===== src/rtl/mrelbp_code_histogram_if.sv =====
// Beat-input and bin-output handshake bundle for mrelbp_code_histogram.
// The master drives beats and bin_ready; the slave is the histogram itself.
interface mrelbp_code_histogram_if #(
  parameter int LANES  = 25,
  parameter int CODE_W = 1,
  parameter int CNT_W  = 24
);
  logic                    i_sof;
  logic                    i_valid;
  logic [LANES*CODE_W-1:0] i_codes;
  logic                    i_eof;
  logic                    o_ready;
  logic                    o_bin_valid;
  logic [CODE_W-1:0]       o_bin_idx;
  logic [CNT_W-1:0]        o_bin_cnt;
  logic                    i_bin_ready;
  logic                    o_busy;
  logic                    o_done;
  logic                    o_sat;

  modport master (
    output i_sof, i_valid, i_codes, i_eof, i_bin_ready,
    input  o_ready, o_bin_valid, o_bin_idx, o_bin_cnt, o_busy, o_done, o_sat
  );

  modport slave (
    input  i_sof, i_valid, i_codes, i_eof, i_bin_ready,
    output o_ready, o_bin_valid, o_bin_idx, o_bin_cnt, o_busy, o_done, o_sat
  );
endinterface


===== src/rtl/mrelbp_code_histogram.sv =====
// Frame-based MRELBP code histogram: per-beat multi-lane binning, saturating
// counters, serial bin drain. Define HIST_FLAT_OUT_EN for the parallel o_bins readout.
module mrelbp_code_histogram #(
  parameter int LANES  = 25,
  parameter int CODE_W = 1,
  parameter int CNT_W  = 24
) (
  input  logic                          i_clk,
  input  logic                          i_rst,
  mrelbp_code_histogram_if.slave        bus
`ifdef HIST_FLAT_OUT_EN
  ,
  output logic [(2**CODE_W)*CNT_W-1:0]  o_bins
`endif
);

  localparam int NBINS = 2**CODE_W;
  localparam int INC_W = $clog2(LANES + 1);
  localparam logic [CNT_W-1:0]  CNT_MAX  = '1;
  localparam logic [CODE_W-1:0] LAST_IDX = CODE_W'(NBINS - 1);

  typedef enum logic [1:0] {
    IDLE  = 2'd0,
    ACC   = 2'd1,
    DRAIN = 2'd2
  } state_t;

  state_t            state_q, state_d;
  logic [CNT_W-1:0]  bin_q    [NBINS];
  logic [CNT_W-1:0]  bin_next [NBINS];
  logic [CNT_W:0]    bin_sum  [NBINS];
  logic [INC_W-1:0]  inc      [NBINS];
  logic [NBINS-1:0]  bin_clamp;
  logic [CODE_W-1:0] idx_q;
  logic              done_q;
  logic              sat_q;
  logic              clear;
  logic              accept;
  logic              drain_hs;
  logic              last_hs;

  // sof wins over a same-cycle beat and is only honoured outside DRAIN.
  assign clear    = bus.i_sof && (state_q == IDLE || state_q == ACC);
  assign accept   = (state_q == ACC) && bus.i_valid && !bus.i_sof;
  assign drain_hs = (state_q == DRAIN) && bus.i_bin_ready;
  assign last_hs  = drain_hs && (idx_q == LAST_IDX);

  // Per-bin lane population count for the current beat.
  always_comb begin
    for (int b = 0; b < NBINS; b++) begin
      // NOTE: every combinationally assigned variable gets a default before any
      // conditional update, otherwise synthesis infers a latch to hold it.
      inc[b] = '0;
      for (int n = 0; n < LANES; n++) begin
        if (bus.i_codes[n*CODE_W +: CODE_W] == CODE_W'(b)) begin
          inc[b] = inc[b] + INC_W'(1);
        end
      end
    end
  end

  // Widened add then clamp: counters stick at all-ones instead of wrapping.
  always_comb begin
    for (int b = 0; b < NBINS; b++) begin
      bin_sum[b]   = {1'b0, bin_q[b]} + (CNT_W+1)'(inc[b]);
      bin_clamp[b] = bin_sum[b][CNT_W];
      bin_next[b]  = bin_clamp[b] ? CNT_MAX : bin_sum[b][CNT_W-1:0];
    end
  end

  // State register.
  always_ff @(posedge i_clk or posedge i_rst) begin
    if (i_rst) begin
      // NOTE: sequential state uses non-blocking assignments so every register
      // samples pre-edge values regardless of process evaluation order.
      state_q <= IDLE;
    end else begin
      state_q <= state_d;
    end
  end

  // Next-state logic.
  always_comb begin
    state_d = state_q;
    unique case (state_q)
      IDLE:  if (bus.i_sof) state_d = ACC;
      ACC:   if (!bus.i_sof && bus.i_valid && bus.i_eof) state_d = DRAIN;
      DRAIN: if (last_hs) state_d = IDLE;
      default: state_d = IDLE;
    endcase
  end

  // Output logic.
  always_comb begin
    bus.o_ready     = (state_q == ACC);
    bus.o_bin_valid = (state_q == DRAIN);
    bus.o_busy      = (state_q != IDLE);
    bus.o_bin_idx   = idx_q;
    bus.o_bin_cnt   = (state_q == DRAIN) ? bin_q[idx_q] : '0;
    bus.o_done      = done_q;
    bus.o_sat       = sat_q;
  end

  // Bin array, drain index and status flags.
  always_ff @(posedge i_clk or posedge i_rst) begin
    if (i_rst) begin
      // NOTE: the bin array is reset explicitly because it is architecturally
      // visible (drain and flat readout) and must read zero after an abort.
      for (int b = 0; b < NBINS; b++) begin
        bin_q[b] <= '0;
      end
      idx_q  <= '0;
      done_q <= 1'b0;
      sat_q  <= 1'b0;
    end else begin
      done_q <= last_hs;

      if (clear) begin
        for (int b = 0; b < NBINS; b++) begin
          bin_q[b] <= '0;
        end
        sat_q <= 1'b0;
      end else if (accept) begin
        for (int b = 0; b < NBINS; b++) begin
          bin_q[b] <= bin_next[b];
        end
        if (|bin_clamp) sat_q <= 1'b1;
      end

      // Index wraps to zero naturally after the last bin.
      if (drain_hs) begin
        idx_q <= last_hs ? '0 : idx_q + CODE_W'(1);
      end
    end
  end

`ifdef HIST_FLAT_OUT_EN
  for (genvar g = 0; g < NBINS; g++) begin : g_flat
    assign o_bins[g*CNT_W +: CNT_W] = bin_q[g];
  end
`endif

endmodule


===== src/flat_wrapper.sv =====
// flat-port wrapper written by rule: the top's interface ports become plain ports
module mrelbp_code_histogram_flat 
#(
  parameter int LANES  = 25,
  parameter int CODE_W = 1,
  parameter int CNT_W  = 24
)
  (i_clk, i_rst, bus_i_sof, bus_i_valid, bus_i_codes, bus_i_eof, bus_i_bin_ready, bus_o_ready, bus_o_bin_valid, bus_o_bin_idx, bus_o_bin_cnt, bus_o_busy, bus_o_done, bus_o_sat);
  mrelbp_code_histogram_if #(.LANES(LANES), .CODE_W(CODE_W), .CNT_W(CNT_W)) bus_i ();
  input  logic i_clk;
  input  logic i_rst;
  input wire logic [$bits(bus_i.i_sof)-1:0] bus_i_sof;
  input wire logic [$bits(bus_i.i_valid)-1:0] bus_i_valid;
  input wire logic [$bits(bus_i.i_codes)-1:0] bus_i_codes;
  input wire logic [$bits(bus_i.i_eof)-1:0] bus_i_eof;
  input wire logic [$bits(bus_i.i_bin_ready)-1:0] bus_i_bin_ready;
  output wire logic [$bits(bus_i.o_ready)-1:0] bus_o_ready;
  output wire logic [$bits(bus_i.o_bin_valid)-1:0] bus_o_bin_valid;
  output wire logic [$bits(bus_i.o_bin_idx)-1:0] bus_o_bin_idx;
  output wire logic [$bits(bus_i.o_bin_cnt)-1:0] bus_o_bin_cnt;
  output wire logic [$bits(bus_i.o_busy)-1:0] bus_o_busy;
  output wire logic [$bits(bus_i.o_done)-1:0] bus_o_done;
  output wire logic [$bits(bus_i.o_sat)-1:0] bus_o_sat;
  assign bus_i.i_sof = bus_i_sof;
  assign bus_i.i_valid = bus_i_valid;
  assign bus_i.i_codes = bus_i_codes;
  assign bus_i.i_eof = bus_i_eof;
  assign bus_i.i_bin_ready = bus_i_bin_ready;
  assign bus_o_ready = bus_i.o_ready;
  assign bus_o_bin_valid = bus_i.o_bin_valid;
  assign bus_o_bin_idx = bus_i.o_bin_idx;
  assign bus_o_bin_cnt = bus_i.o_bin_cnt;
  assign bus_o_busy = bus_i.o_busy;
  assign bus_o_done = bus_i.o_done;
  assign bus_o_sat = bus_i.o_sat;
  mrelbp_code_histogram #(.LANES(LANES), .CODE_W(CODE_W), .CNT_W(CNT_W)) u_core (.i_clk(i_clk), .i_rst(i_rst), .bus(bus_i));
endmodule

===== config.mk =====
export PLATFORM = asap7
export DESIGN_NAME = mrelbp_code_histogram_flat
export DESIGN_NICKNAME = d
export VERILOG_FILES = /design/src/rtl/mrelbp_code_histogram_if.sv /design/src/rtl/mrelbp_code_histogram.sv /design/src/flat_wrapper.sv
export SDC_FILE = /design/constraint.sdc
export NUM_CORES = 1
export LEC_CHECK = 0
export BUFFER_PORTS_ARGS = -buffer_cell BUFx2_ASAP7_75t_R
export CORE_MARGIN = 2
export CORE_UTILIZATION = 35
export CORNER = BC
export DETAILED_ROUTE_END_ITERATION = 8
export SYNTH_ARGS = -nofsm -noshare
export SYNTH_HDL_FRONTEND = slang
export SYNTH_SLANG_ARGS = --single-unit

===== constraint.sdc =====
# times in ps, capacitances in fF
create_clock -name i_clk -period 1770 [get_ports i_clk]
set_clock_uncertainty 15 [all_clocks]
set_input_delay 354 -clock i_clk [delete_from_list [all_inputs] [get_ports i_clk]]
set_output_delay 354 -clock i_clk [all_outputs]
set_load 1 [all_outputs]

---- Word-level counts from Yosys, hierarchy flattened ----
Index checks and enable logic that the tools add are counted.
cells by class
  add/sub/neg operators ................... 51
  order comparisons ....................... 1
  eq/ne operators ......................... 5
  muxes and demuxes ....................... 66
  bitwise logic cells ..................... 1
  reductions and logical operators ........ 16
operators by type and width
  kind                                                             number
  5-bit 2-to-1 mux                                                 48
  5-bit by 1-bit adder with 5-bit output, second input constant    47
  24-bit 2-to-1 mux                                                6
  48-bit 2-to-1 mux                                                2
  24-bit by 5-bit adder with 25-bit output                         2
  1-bit logical AND                                                7
  1-bit 2-to-1 mux                                                 6
  2-bit 2-to-1 mux                                                 3
  2-bit case mux with 3 select lines                               1
  2-bit nonzero test                                               3
  2-bit by 1-bit != test with 1-bit output, second input constant  2
  3-bit AND reduction                                              1
  1-bit by 1-bit adder with 2-bit output, second input constant    1
  2-bit by 1-bit == test with 1-bit output, second input constant  1
  2-bit == test, second input constant                             1
  2-bit greater-or-equal comparator, second input constant         1
  2-bit logical NOT                                                1
  2-bit != test, second input constant                             1
  1-bit inverter with 2-bit output                                 1
  2-bit AND reduction                                              1
  2-bit OR reduction                                               1
  1-bit adder, second input constant                               1
  1-bit logical NOT                                                1
  1-bit logical OR                                                 1
word-level totals
  register bits ........................... 53
  input port bits ......................... 31
  output and inout bits ................... 30
  word-level logic and storage cells ...... 146

---- Depth between registers and ports, before layout ----
Gate-level depths: netlist (run 1).
  word-level depth ........................ 54
  gate-level depth with buffers ........... 39
  mapped depth without buffers ............ 37

---- Worst setup path before layout (run 1) ----
Ideal clock, no wire load.
  kind .................................... input port to flip-flop
  start point ............................. input bus_i_codes[1]
  end point ............................... register u_core.bin_q[46] (netlist bit)
  library setup time ...................... 14.8 ps
  arrival ................................. 1415.5 ps
  data required time ...................... 1740.2 ps
  slack ................................... 324.7 ps
  stages on the path ...................... 34
  buffers on the path ..................... 2
  cell sequence ........................... BUFx4f XNOR2x2 XNOR2x2 XNOR2x2 FAx1 BUFx4f XNOR2x2 XNOR2x2 FAx1 INVx1 FAx1 INVx1 FAx1 FAx1 XNOR2x2 XNOR2x2 FAx1 XNOR2x2 XNOR2x2 AND3x1 FAx1 FAx1 NOR2x1 AOI211x1 FAx1 FAx1 INVx1 FAx1 NAND2x1 OR2x2 OR4x1 XNOR2x2 OA21x2 AO21x1
on the way
  cells in the longest elaborated chain, start to end .. 51
ends and longest elaborated chain
  item                                        RTL line                      source
  from (decl)                                 flat_wrapper.sv:14            input wire logic [$bits(bus_i.i_codes)-1:0] bus_i_codes;
  5-bit 2-to-1 mux *                          mrelbp_code_histogram.sv:55   if (bus.i_codes[n*CODE_W +: CODE_W] == CODE_W'(b)) begin
  5-bit by 1-bit adder with 5-bit output      mrelbp_code_histogram.sv:56   inc[b] = inc[b] + INC_W'(1);
  5-bit 2-to-1 mux *                          mrelbp_code_histogram.sv:55
  5-bit by 1-bit adder with 5-bit output      mrelbp_code_histogram.sv:56
  5-bit 2-to-1 mux *                          mrelbp_code_histogram.sv:55
  5-bit by 1-bit adder with 5-bit output      mrelbp_code_histogram.sv:56
  5-bit 2-to-1 mux *                          mrelbp_code_histogram.sv:55
  5-bit by 1-bit adder with 5-bit output      mrelbp_code_histogram.sv:56
  [35 not listed]                             --
  5-bit by 1-bit adder with 5-bit output      mrelbp_code_histogram.sv:56
  5-bit 2-to-1 mux *                          mrelbp_code_histogram.sv:55
  5-bit by 1-bit adder with 5-bit output      mrelbp_code_histogram.sv:56
  5-bit 2-to-1 mux *                          mrelbp_code_histogram.sv:55
  24-bit by 5-bit adder with 25-bit output *  mrelbp_code_histogram.sv:65   bin_sum[b] = {1'b0, bin_q[b]} + (CNT_W+1)'(inc[b]);
  24-bit 2-to-1 mux *                         mrelbp_code_histogram.sv:67   bin_next[b] = bin_clamp[b] ? CNT_MAX : bin_sum[b][CNT_W-1:0];
  48-bit 2-to-1 mux *                         mrelbp_code_histogram.sv:123  end else if (accept) begin
  48-bit 2-to-1 mux *                         mrelbp_code_histogram.sv:118  if (clear) begin
  to (signal, indexed assignment)             mrelbp_code_histogram.sv:125  bin_q[b] <= bin_next[b];
  to (decl)                                   mrelbp_code_histogram.sv:29   logic [CNT_W-1:0] bin_q [NBINS];
Mark *: on every way between the ends. The rest lies on a longest branch, timed or not. The select of a mux whose other input is x is not followed.
A chain may end at the register's enable or synchronous reset.

---- Final worst setup path (run 1) ----
Same ends and word-level chain as after synthesis.

==> reports/qor.csv, run 1 <==
stage;metric;value;unit
clock_network;cts_hold_buf;0;
timing;finalCritPeriodShare;0.853;
floorplan;die_x;20.0;um
floorplan;start_util;0.359;
logic_synthesis;avgSynthCellArea;0.124;sq um
worst_setup_path;slowest_delay;103;ps
worst_setup_path;r2r_start;u_core.bin_q[24];
timing;tns;0;ps
route;first_pass_iters;4;
timing;maxSlewViolCount;0;
layout;drive_gt1_frac;0.320;
clock_network;cts_buffers;5;
route;drtAntennaViolNets;0;
clock_network;cts_setup_buffers;0;
layout;nNetsFinal;857;
worst_setup_path;worstPathRequired;1788;ps
clock_network;clkSinkCount;53;
logic_synthesis;synthTopCellsByArea;DFFASRHQNx1, XNOR2x2, FAx1;
clock_network;h-tree-depth;2;
timing;finalHoldViolCount;0;
placed_design;hpwl;1540;um
worst_hold_path;hold_class;reg -> reg;
logic_synthesis;synthArstFlopShare;1.00;
global_route;gr-total-overflow;0;
layout;n_antenna_cell;0;
layout;area_growth;8.52;%
logic_synthesis;synth_ff_type;DFFASRHQNx1;
worst_setup_path;slowest_stage;FAx1;
timing;rsz0062_at_grt;false;
floorplan;die_h;20.0;um
logic_synthesis;synth_top_area_frac;0.225;
floorplan;rows;58;
worst_setup_path;cp.arrival;1528;ps
worst_setup_path;crit_family;adder cells;
worst_setup_path;r2r-end;u_core.bin_q[46];
timing;fmaxAchievable;0.662;GHz
worst_setup_path;endpoint_kind;flop;
route;wirelength;1980;um
worst_hold_path;holdPathEnd;u_core.bus.o_sat;
worst_setup_path;crit_path_max_fanout;7;
timing;worst_pin_slew;227;ps
placed_design;globalplace.congestion;0.550;
clock_network;clk_latency;46;ps
worst_hold_path;min_path_cells;1;
route;drt_iter0_drc;191;
timing;slew_headroom;0.291;
global_route;grt_pass1_vias;5974;
logic_synthesis;synth_warnings;1;
placed_design;portBuffers;60;
logic_synthesis;syn_area;89.4;sq um
clock_network;clk_path_buf_depth;2;
global_route;grt_max_degree;55;
floorplan;fp.coreArea;249;sq um
floorplan;die_area;399;sq um
job;cap_violations;0;
clock_network;cts_tree;built;
worst_hold_path;min-delay-start;u_core.bus.o_sat;
logic_synthesis;seq_area_frac_synth;0.225;
clock_network;cts_root_buf;BUFx4;
logic_synthesis;ys_types;41;
route;vias;6799;
route;vias_per_cell;7.41;
timing;period_minus_slack;1510;ps
timing;finalSetupViolCount;0;
route;routedWlPerCell;2.15;um
worst_setup_path;rrSetupSlack;1407;ps
logic_synthesis;ys_ff_latch;53;
global_route;track_usage;0.0587;
logic_synthesis;synth_commonest_cells;INVx1, DFFASRHQNx1, AO21x1, NAND2x1, OR4x1;
logic_synthesis;yosysTopAreaCell;DFFASRHQNx1;
worst_setup_path;critical_path_class;in -> reg;
worst_setup_path;worst-path-buf-inv;7;
logic_synthesis;yosysMostFrequentCell;INVx1;
worst_setup_path;worst_path_most_repeated_cell;FAx1;
logic_synthesis;syn_inst;722;
route;route.detailed.drc;0;
clock_network;post_cts_resize_count;0;
layout;fin_util;0.390;
worst_setup_path;reg2reg_depth;12;
clock_network;clk_pin_slew;23;ps
run_status;outcome;completed;
worst_setup_path;critPathLaunchType;input port;
global_route;grt_pass1_wl;3150;um
floorplan;ioPinCount;61;
-- cell type report --
type,instances,area [sq um]
fill,1290,152
timing repair buffer,62,4.55
clock buffer,6,0.744
clock inverter,2,0.146
tie,53,2.32
tap,116,3.38
inverter,96,4.20
multi-input combinational,530,61.5
sequential,53,20.1
-- placed cells by master (no fill, tap or decap), types with 2 or more instances in the layout --
cell type / synthesis / layout
INVx1: 96 / 96
BUFx2: 33 / 60
DFFASRHQNx1: 53 / 53
TIEHIx1: 1 / 53
AO21x1: 47 / 47
NAND2x1: 43 / 43
OR4x1: 41 / 41
OA211x2: 39 / 39
OR3x1: 38 / 38
XNOR2x2: 37 / 37
OA21x2: 30 / 30
NOR2x1: 29 / 29
FAx1: 25 / 25
OR2x2: 22 / 22
AND2x2: 17 / 17
AND3x1: 17 / 17
MAJx2: 17 / 17
OAI21x1: 17 / 17
AND4x1: 15 / 15
AOI21x1: 15 / 15
AO22x1: 12 / 12
XOR2x2: 11 / 11
AOI211x1: 9 / 9
OR5x1: 9 / 9
OAI22x1: 7 / 7
NOR3x1: 6 / 6
AO211x2: 5 / 5
XNOR2x1: 5 / 5
BUFx4: 0 / 5
OA31x2: 3 / 3
AND5x1: 3 / 3
AO32x1: 2 / 2
AO221x1: 2 / 2
AO22x2: 2 / 2
INVx3: 0 / 2
BUFx3: 3 / 2
-- flip-flops by register name (all words and copies together) (netlist names) --
signal,cells
u_core.bin_q,48
u_core.bus.o_done,1
u_core.bus.o_sat,1
u_core.state_q,2
u_core.bus.o_bin_idx,1
-- how the worst max path moves through the flow --
stage	from	endpoint	slack (ps)	depth (start not counted)
finish	bus_i_codes[1]	u_core.bin_q[46]	260	33
global route	bus_i_codes[1]	u_core.bin_q[46]	204	33
floorplan	bus_i_codes[1]	u_core.bin_q[46]	325	34
global placement	bus_i_codes[1]	u_core.bin_q[46]	222	33
detailed placement	bus_i_codes[1]	u_core.bin_q[46]	211	33
CTS	bus_i_codes[1]	u_core.bin_q[46]	259	33
-- layer usage --
| metal | GRT usage | vias up | routed length, um |
|---|---|---|---|
| M7 | 0 | - | 0 |
| M6 | 0 | 0 | 0 |
| M5 | 0.0106 | 2 | 44 |
| M4 | 0.0146 | 32 | 150 |
| M3 | 0.121 | 312 | 984 |
| M2 | 0.137 | 3870 | 797 |
| M1 | - | 2583 | - |
-- cells by family after synthesis --
family,Yosys count,share of synthesized area
buffers and inverters,138,0.0860
flip-flops,53,0.225
other,1,0.000489
XOR/XNOR,53,0.0959
adder cells (fa/ha/maj),42,0.0821
AO/OA/AOI/OAI,193,0.255
AND/OR/NAND/NOR,242,0.256
-- stage by stage --
stage | setup WS [ps] | hold slack [ps] | instance area, sq um | std cells
after global placement | 222 | 25.5 | 96.1 | 910
after CTS | 259 | 26.4 | 97.0 | 918
after detailed placement | 211 | 25.5 | 96.1 | 910
after floorplan | 325 | 23.2 | 91.6 | 774
after global routing | 204 | 27.5 | 97.0 | 918
final | 260 | 25.9 | 97.0 | 918
Power of run 1 is left out: the tool's default activity adds up to more than one toggle a clock period on the data nets, which glitch-free logic cannot reach.
==> run 2, diff against run 1 <==
Settings changed: GPL_TIMING_DRIVEN set to 0.
==> run 2 against run 1 <==
Via count is 2.5% higher. Global-route usage is 0.39 points higher. Cell area is 3.2% higher. Sequential cell count stayed put. Hold slack hardly changed. Wire length is 8.6% higher. Fmax is 0.96% higher. Sequential share of layout area is 0.65 points lower. Die area stayed put. Non-clock buffer count is 35 higher. Setup slack better by 14 ps. Clock-buffer cell count is 1 higher.
==> reports/qor.csv, run 2 (same netlist as run 1, synthesis figures left out) <==
stage;metric;value;unit
layout;area_growth;12.0;%
worst_setup_path;cp.arrival;1513;ps
worst_setup_path;slowest_stage;FAx1;
floorplan;start_util;0.359;
worst_setup_path;crit_path_max_fanout;7;
floorplan;fp.coreArea;249;sq um
worst_hold_path;min-delay-start;u_core.bus.o_sat;
route;drtAntennaViolNets;0;
route;vias;6970;
clock_network;clk_latency;46;ps
route;route.detailed.drc;0;
floorplan;ioPinCount;61;
layout;drive_gt1_frac;0.350;
worst_setup_path;worstPathRequired;1788;ps
timing;finalHoldViolCount;0;
route;drt_iter0_drc;174;
job;cap_violations;0;
placed_design;portBuffers;54;
clock_network;clk_pin_slew;22;ps
worst_setup_path;endpoint_kind;flop;
layout;final_common_cell;INVx1;
timing;finalSetupViolCount;0;
clock_network;cts_tree;built;
timing;rsz0062_at_grt;false;
clock_network;h-tree-depth;2;
floorplan;die_area;399;sq um
worst_setup_path;critPathLaunchType;input port;
floorplan;die_h;20.0;um
worst_setup_path;cp-startpoint;bus_i_codes[1];
timing;period_minus_slack;1495;ps
worst_setup_path;r2r_start;u_core.bin_q[24];
clock_network;clkSinkCount;53;
timing;tns;0;ps
layout;n_antenna_cell;0;
worst_setup_path;worst_path_most_repeated_cell;FAx1;
worst_setup_path;slowest_delay;104;ps
clock_network;cts_buffers;5;
route;vias_per_cell;7.31;
timing;slew_headroom;0.608;
global_route;gr-total-overflow;0;
floorplan;rows;58;
layout;reg_top3;u_core.bin_q: 48 flops, u_core.state_q: 2 flops;
route;wirelength;2150;um
clock_network;cts_hold_buf;0;
global_route;grt_max_degree;34;
timing;finalCritPeriodShare;0.845;
layout;fill_cells;1306;
timing;fmaxAchievable;0.669;GHz
route;first_pass_iters;3;
clock_network;cts_setup_buffers;0;
layout;nNetsFinal;892;
timing;maxSlewViolCount;0;
worst_setup_path;critical_path_class;in -> reg;
run_status;outcome;completed;
layout;largest-register;u_core.bin_q;
global_route;grt_pass1_wl;3310;um
placed_design;hpwl;1710;um
layout;largest_reg_flops;48;
clock_network;cts_root_buf;BUFx4;
global_route;grt_pass1_vias;6189;
floorplan;die_x;20.0;um
timing;worst_pin_slew;125;ps
global_route;track_usage;0.0626;
clock_network;post_cts_resize_count;0;
layout;mostFrequentLayoutCells;INVx1, BUFx2, DFFASRHQNx1, TIEHIx1, AO21x1;
worst_hold_path;hold_class;reg -> reg;
clock_network;clk_path_buf_depth;2;
placed_design;globalplace.congestion;0.574;
route;routedWlPerCell;2.25;um
[run 2: cell count changes in the layout (fill, tap and decap cells not counted)]
cell     previous run  this run
BUFx3               2         3
BUFx2              60        88
BUFx12              1         0
BUFx6f              0         4
BUFx4f              0         2
BUFx8               0         1
BUFx16f             0         1
INVx2               0         1
INVx3               2         1
INVx1              96        95
[run 2: final timing paths]
check / cells past startpoint / slack [ps] / endpoint
hold reg to reg: 1 / 26 / u_core.bus.o_sat
setup / recovery: 34 / 275 / u_core.bin_q[46]
min in group asynchronous: 2 / 306 / u_core.bin_q[7]
max in group asynchronous: 3 / 1377 / u_core.bin_q[39]
setup reg to reg: 12 / 1401 / u_core.bin_q[46]
hold / removal: 1 / 26 / u_core.bus.o_sat
[run 2: critical path: cells and delay by family]
kind                     cells  cell delay [ps]
buffers and inverters        8              169
adder cells (fa/ha/maj)     12              641
XOR/XNOR                     8              220
AO/OA/AOI/OAI                2               25
AND/OR/NAND/NOR              4               94
[run 2: metal layers]
layer | track usage | vias to the layer above | wire length [um]
M7 | 0 | - | 0
M6 | 0 | 0 | 0
M5 | 0.00983 | 0 | 35
M4 | 0.0150 | 25 | 164
M3 | 0.130 | 330 | 1080
M2 | 0.147 | 3959 | 868
M1 | - | 2656 | -
[run 2: stage by stage]
step | util | cell area (sq um) | instances | worst slack (ps) | hold slack [ps]
floorplan | - | 91.6 | 774 | 325 | 23.2
global route | 0.403 | 100 | 953 | 219 | 27.7
finish | 0.403 | 100 | 953 | 275 | 25.9
global placement | 0.398 | 99.0 | 944 | 226 | 26.4
detailed placement | 0.399 | 99.3 | 945 | 217 | 26.0
CTS | 0.403 | 100 | 953 | 265 | 26.7
[run 2: final cells by class]
cell class | instances | area (sq um) | area share
clock buffer | 7 | 0.758 | 0.00757
tie | 53 | 2.32 | 0.0232
tap | 116 | 3.38 | 0.0338
timing repair buffer | 55 | 4.26 | 0.0425
multi-input combinational | 530 | 61.5 | 0.615
buffer | 42 | 3.48 | 0.0348
sequential | 53 | 20.1 | 0.201
inverter | 96 | 4.21 | 0.0421
clock inverter | 1 | 0.0729 | 0.000728
Power of run 2 is left out for the same reason.
==> run 3, diff against run 2 <==
Settings changed: ABC_AREA set to 1.
Clock period 1770 ps to 1470 ps, I/O delays scaled along.
==> run 3 against run 2 <==
First-iteration DRC count decreased by 27%. Sequential share of layout area decreased by 1.6 points. Sequential cell count stayed put. Register-to-register slack lost 290 ps. Cell area increased by 8.4%. Cell count up 12%. Setup slack lost 190 ps. Global-route usage shrank 0.34 points. Utilization shrank 0.52 points. Largest cell class unchanged.
==> reports/qor.csv, run 3 <==
stage;metric;value;unit
route;first_pass_iters;3;
layout;final_common_cell;INVx1;
logic_synthesis;syn_area;97.2;sq um
logic_synthesis;synthArstFlopShare;1.00;
layout;mostFrequentLayoutCells;INVx1, BUFx2, OAI21x1, NAND2x1, NOR2x1;
floorplan;fp.coreArea;273;sq um
floorplan;die_h;20.7;um
layout;instances_no_fill;1070;
layout;nNetsFinal;1003;
layout;reg_top3;u_core.bin_q: 48 flops, u_core.state_q: 2 flops;
logic_synthesis;synth_warnings;1;
worst_setup_path;r2r-end;u_core.bin_q[46];
placed_design;place_ws;29.4;ps
power_and_ir_drop;ir_drop;0.00196;V
placed_design;hpwl;1780;um
placed_design;globalplace.congestion;0.570;
worst_setup_path;r2r_start;u_core.bin_q[24];
power_and_ir_drop;powerDensity;6380;nW/um^2
global_route;gr-total-overflow;0;
layout;multi_input_area;68.1;sq um
worst_setup_path;reg2reg_depth;12;
clock_network;post_cts_resize_count;0;
worst_hold_path;min-delay-start;u_core.bin_q[1];
route;drt_iter0_drc;127;
logic_synthesis;seq_area_frac_synth;0.207;
global_route;grt_pass1_wl;3350;um
route;route.detailed.drc;0;
placed_design;portBuffers;60;
worst_hold_path;holdPathEnd;u_core.bin_q[1];
layout;largest-register;u_core.bin_q;
run_status;outcome;completed;
logic_synthesis;synth_ff_type;DFFASRHQNx1;
power_and_ir_drop;p_comb_frac;0.889;
worst_setup_path;cp.arrival;1402;ps
power_and_ir_drop;p_leak;63.0;nW
worst_hold_path;hold_class;reg -> reg;
clock_network;clk_latency;48;ps
logic_synthesis;yosysTopAreaCell;DFFASRHQNx1;
timing;rsz0062_at_grt;false;
global_route;track_usage;0.0592;
logic_synthesis;synth_commonest_cells;INVx1, OAI21x1, NAND2x1, NOR2x1, AOI21x1;
layout;final-seq-area;20.1;sq um
floorplan;die_x;20.7;um
route;wirelength;2120;um
timing;period_minus_slack;1383;ps
worst_setup_path;critical_path_class;in -> reg;
power_and_ir_drop;clkPwrFrac;0.045;
timing;whs;23.5;ps
global_route;grt_max_degree;37;
logic_synthesis;synthTopCellsByArea;DFFASRHQNx1, OAI21x1, AOI21x1;
layout;drive_gt1_frac;0.264;
worst_setup_path;worst_path_most_repeated_cell;FAx1;
logic_synthesis;syn_inst;827;
timing;worst_pin_slew;127;ps
worst_setup_path;slowest_stage;FAx1;
worst_setup_path;worstPathRequired;1489;ps
logic_synthesis;ys_ff_latch;53;
timing;finalCritPeriodShare;0.941;
layout;final_area;109;sq um
layout;n_antenna_cell;0;
worst_hold_path;min_path_cells;1;
clock_network;cts_root_buf;BUFx4;
timing;tns;0;ps
route;wl_m4;164;um
route;drtAntennaViolNets;0;
power_and_ir_drop;switching_share;0.569;
clock_network;cts_tree;built;
timing;finalSetupViolCount;0;
route;vias;7320;
power_and_ir_drop;power.switching;0.394;mW
worst_setup_path;crit_family;adder cells;
floorplan;rows;61;
worst_setup_path;crit_path_max_fanout;5;
layout;largest_reg_flops;48;
clock_network;clkSinkCount;53;
floorplan;start_util;0.356;
clock_network;cts_buffers;5;
route;vias_per_cell;6.84;
clock_network;h-tree-depth;2;
power_and_ir_drop;intPower;0.298;mW
timing;fmaxAchievable;0.723;GHz
logic_synthesis;synth_top_area_frac;0.207;
route;routedWlPerCell;1.98;um
layout;fill_cells;1456;
worst_setup_path;worst-path-buf-inv;10;
floorplan;ioPinCount;61;
logic_synthesis;ys_types;44;
logic_synthesis;yosysMostFrequentCell;INVx1;
worst_setup_path;rrSetupSlack;1109;ps
clock_network;cts_hold_buf;0;
clock_network;cts_setup_buffers;0;
floorplan;die_area;427;sq um
clock_network;clk_path_buf_depth;2;
clock_network;clk_pin_slew;26;ps
timing;finalHoldViolCount;0;
layout;area_growth;11.7;%
global_route;grt_pass1_vias;6726;
timing;maxSlewViolCount;0;
placed_design;place_inst;1062;
placed_design;place_area;108;sq um
route;route.m3.wl;1090;um
logic_synthesis;avgSynthCellArea;0.118;sq um
power_and_ir_drop;seq_power_share;0.067;
worst_setup_path;critPathLaunchType;input port;
worst_setup_path;endpoint_kind;flop;
worst_setup_path;slowest_delay;96;ps
job;cap_violations;0;
timing;slew_headroom;0.603;
timing;fin_ws;86.8;ps
route;wl_m2;821;um
run 3: layer usage:
layer	track usage	up-vias
M5	0.0114	2
M7	0	-
M1	-	2871
M4	0.0137	32
M6	0	0
M2	0.133	4115
M3	0.127	300
run 3: kinds of logic after synthesis:
logic type	share of synthesized area
compound gates	0.309
xor+xnor	0.0646
fa+ha+maj	0.0565
buf+inv	0.0924
flops	0.207
other cells	0.000450
simple gates	0.270
run 3: per-stage QoR:
stage          utilization  power, mW
4_1_cts              0.398      0.698
6_report             0.398      0.693
2_1_floorplan            -      0.610
3_5_place_dp         0.395      0.668
5_1_grt              0.398      0.727
3_3_place_gp         0.393      0.663
run 3: area by class of cell:
class / count / share of cell area
Sequential cell: 53 / 0.185
Clock inverter: 3 / 0.00269
Buffer: 28 / 0.0224
Inverter: 147 / 0.0604
Clock buffer: 5 / 0.00470
Multi-Input combinational cell: 598 / 0.627
Tie cell: 53 / 0.0214
Timing Repair Buffer: 61 / 0.0433
Tap cell: 122 / 0.0328
run 3: how the worst max path moves through the flow:
stage | cells after the start | to | startpoint | slack (ps)
after floorplan | 36 | u_core.bin_q[46] | bus_i_codes[3] | 127
after global placement | 37 | u_core.bin_q[46] | bus_i_codes[4] | 35
after detailed placement | 37 | u_core.bin_q[46] | bus_i_codes[4] | 29
after CTS | 37 | u_core.bin_q[46] | bus_i_codes[4] | 78
after global routing | 37 | u_core.bin_q[46] | bus_i_codes[4] | 31
final | 37 | u_core.bin_q[46] | bus_i_codes[4] | 87
run 3: power by group through the flow:
stage	clock network, mW	logic [mW]	registers, mW
2_1_floorplan	0	0.563	0.0470
3_3_place_gp	0	0.615	0.0475
3_5_place_dp	0	0.620	0.0474
4_1_cts	0.0312	0.620	0.0463
5_1_grt	0.0328	0.648	0.0467
6_report	0.0310	0.616	0.0463
Note: power is estimated with default switching activity, not from simulation.
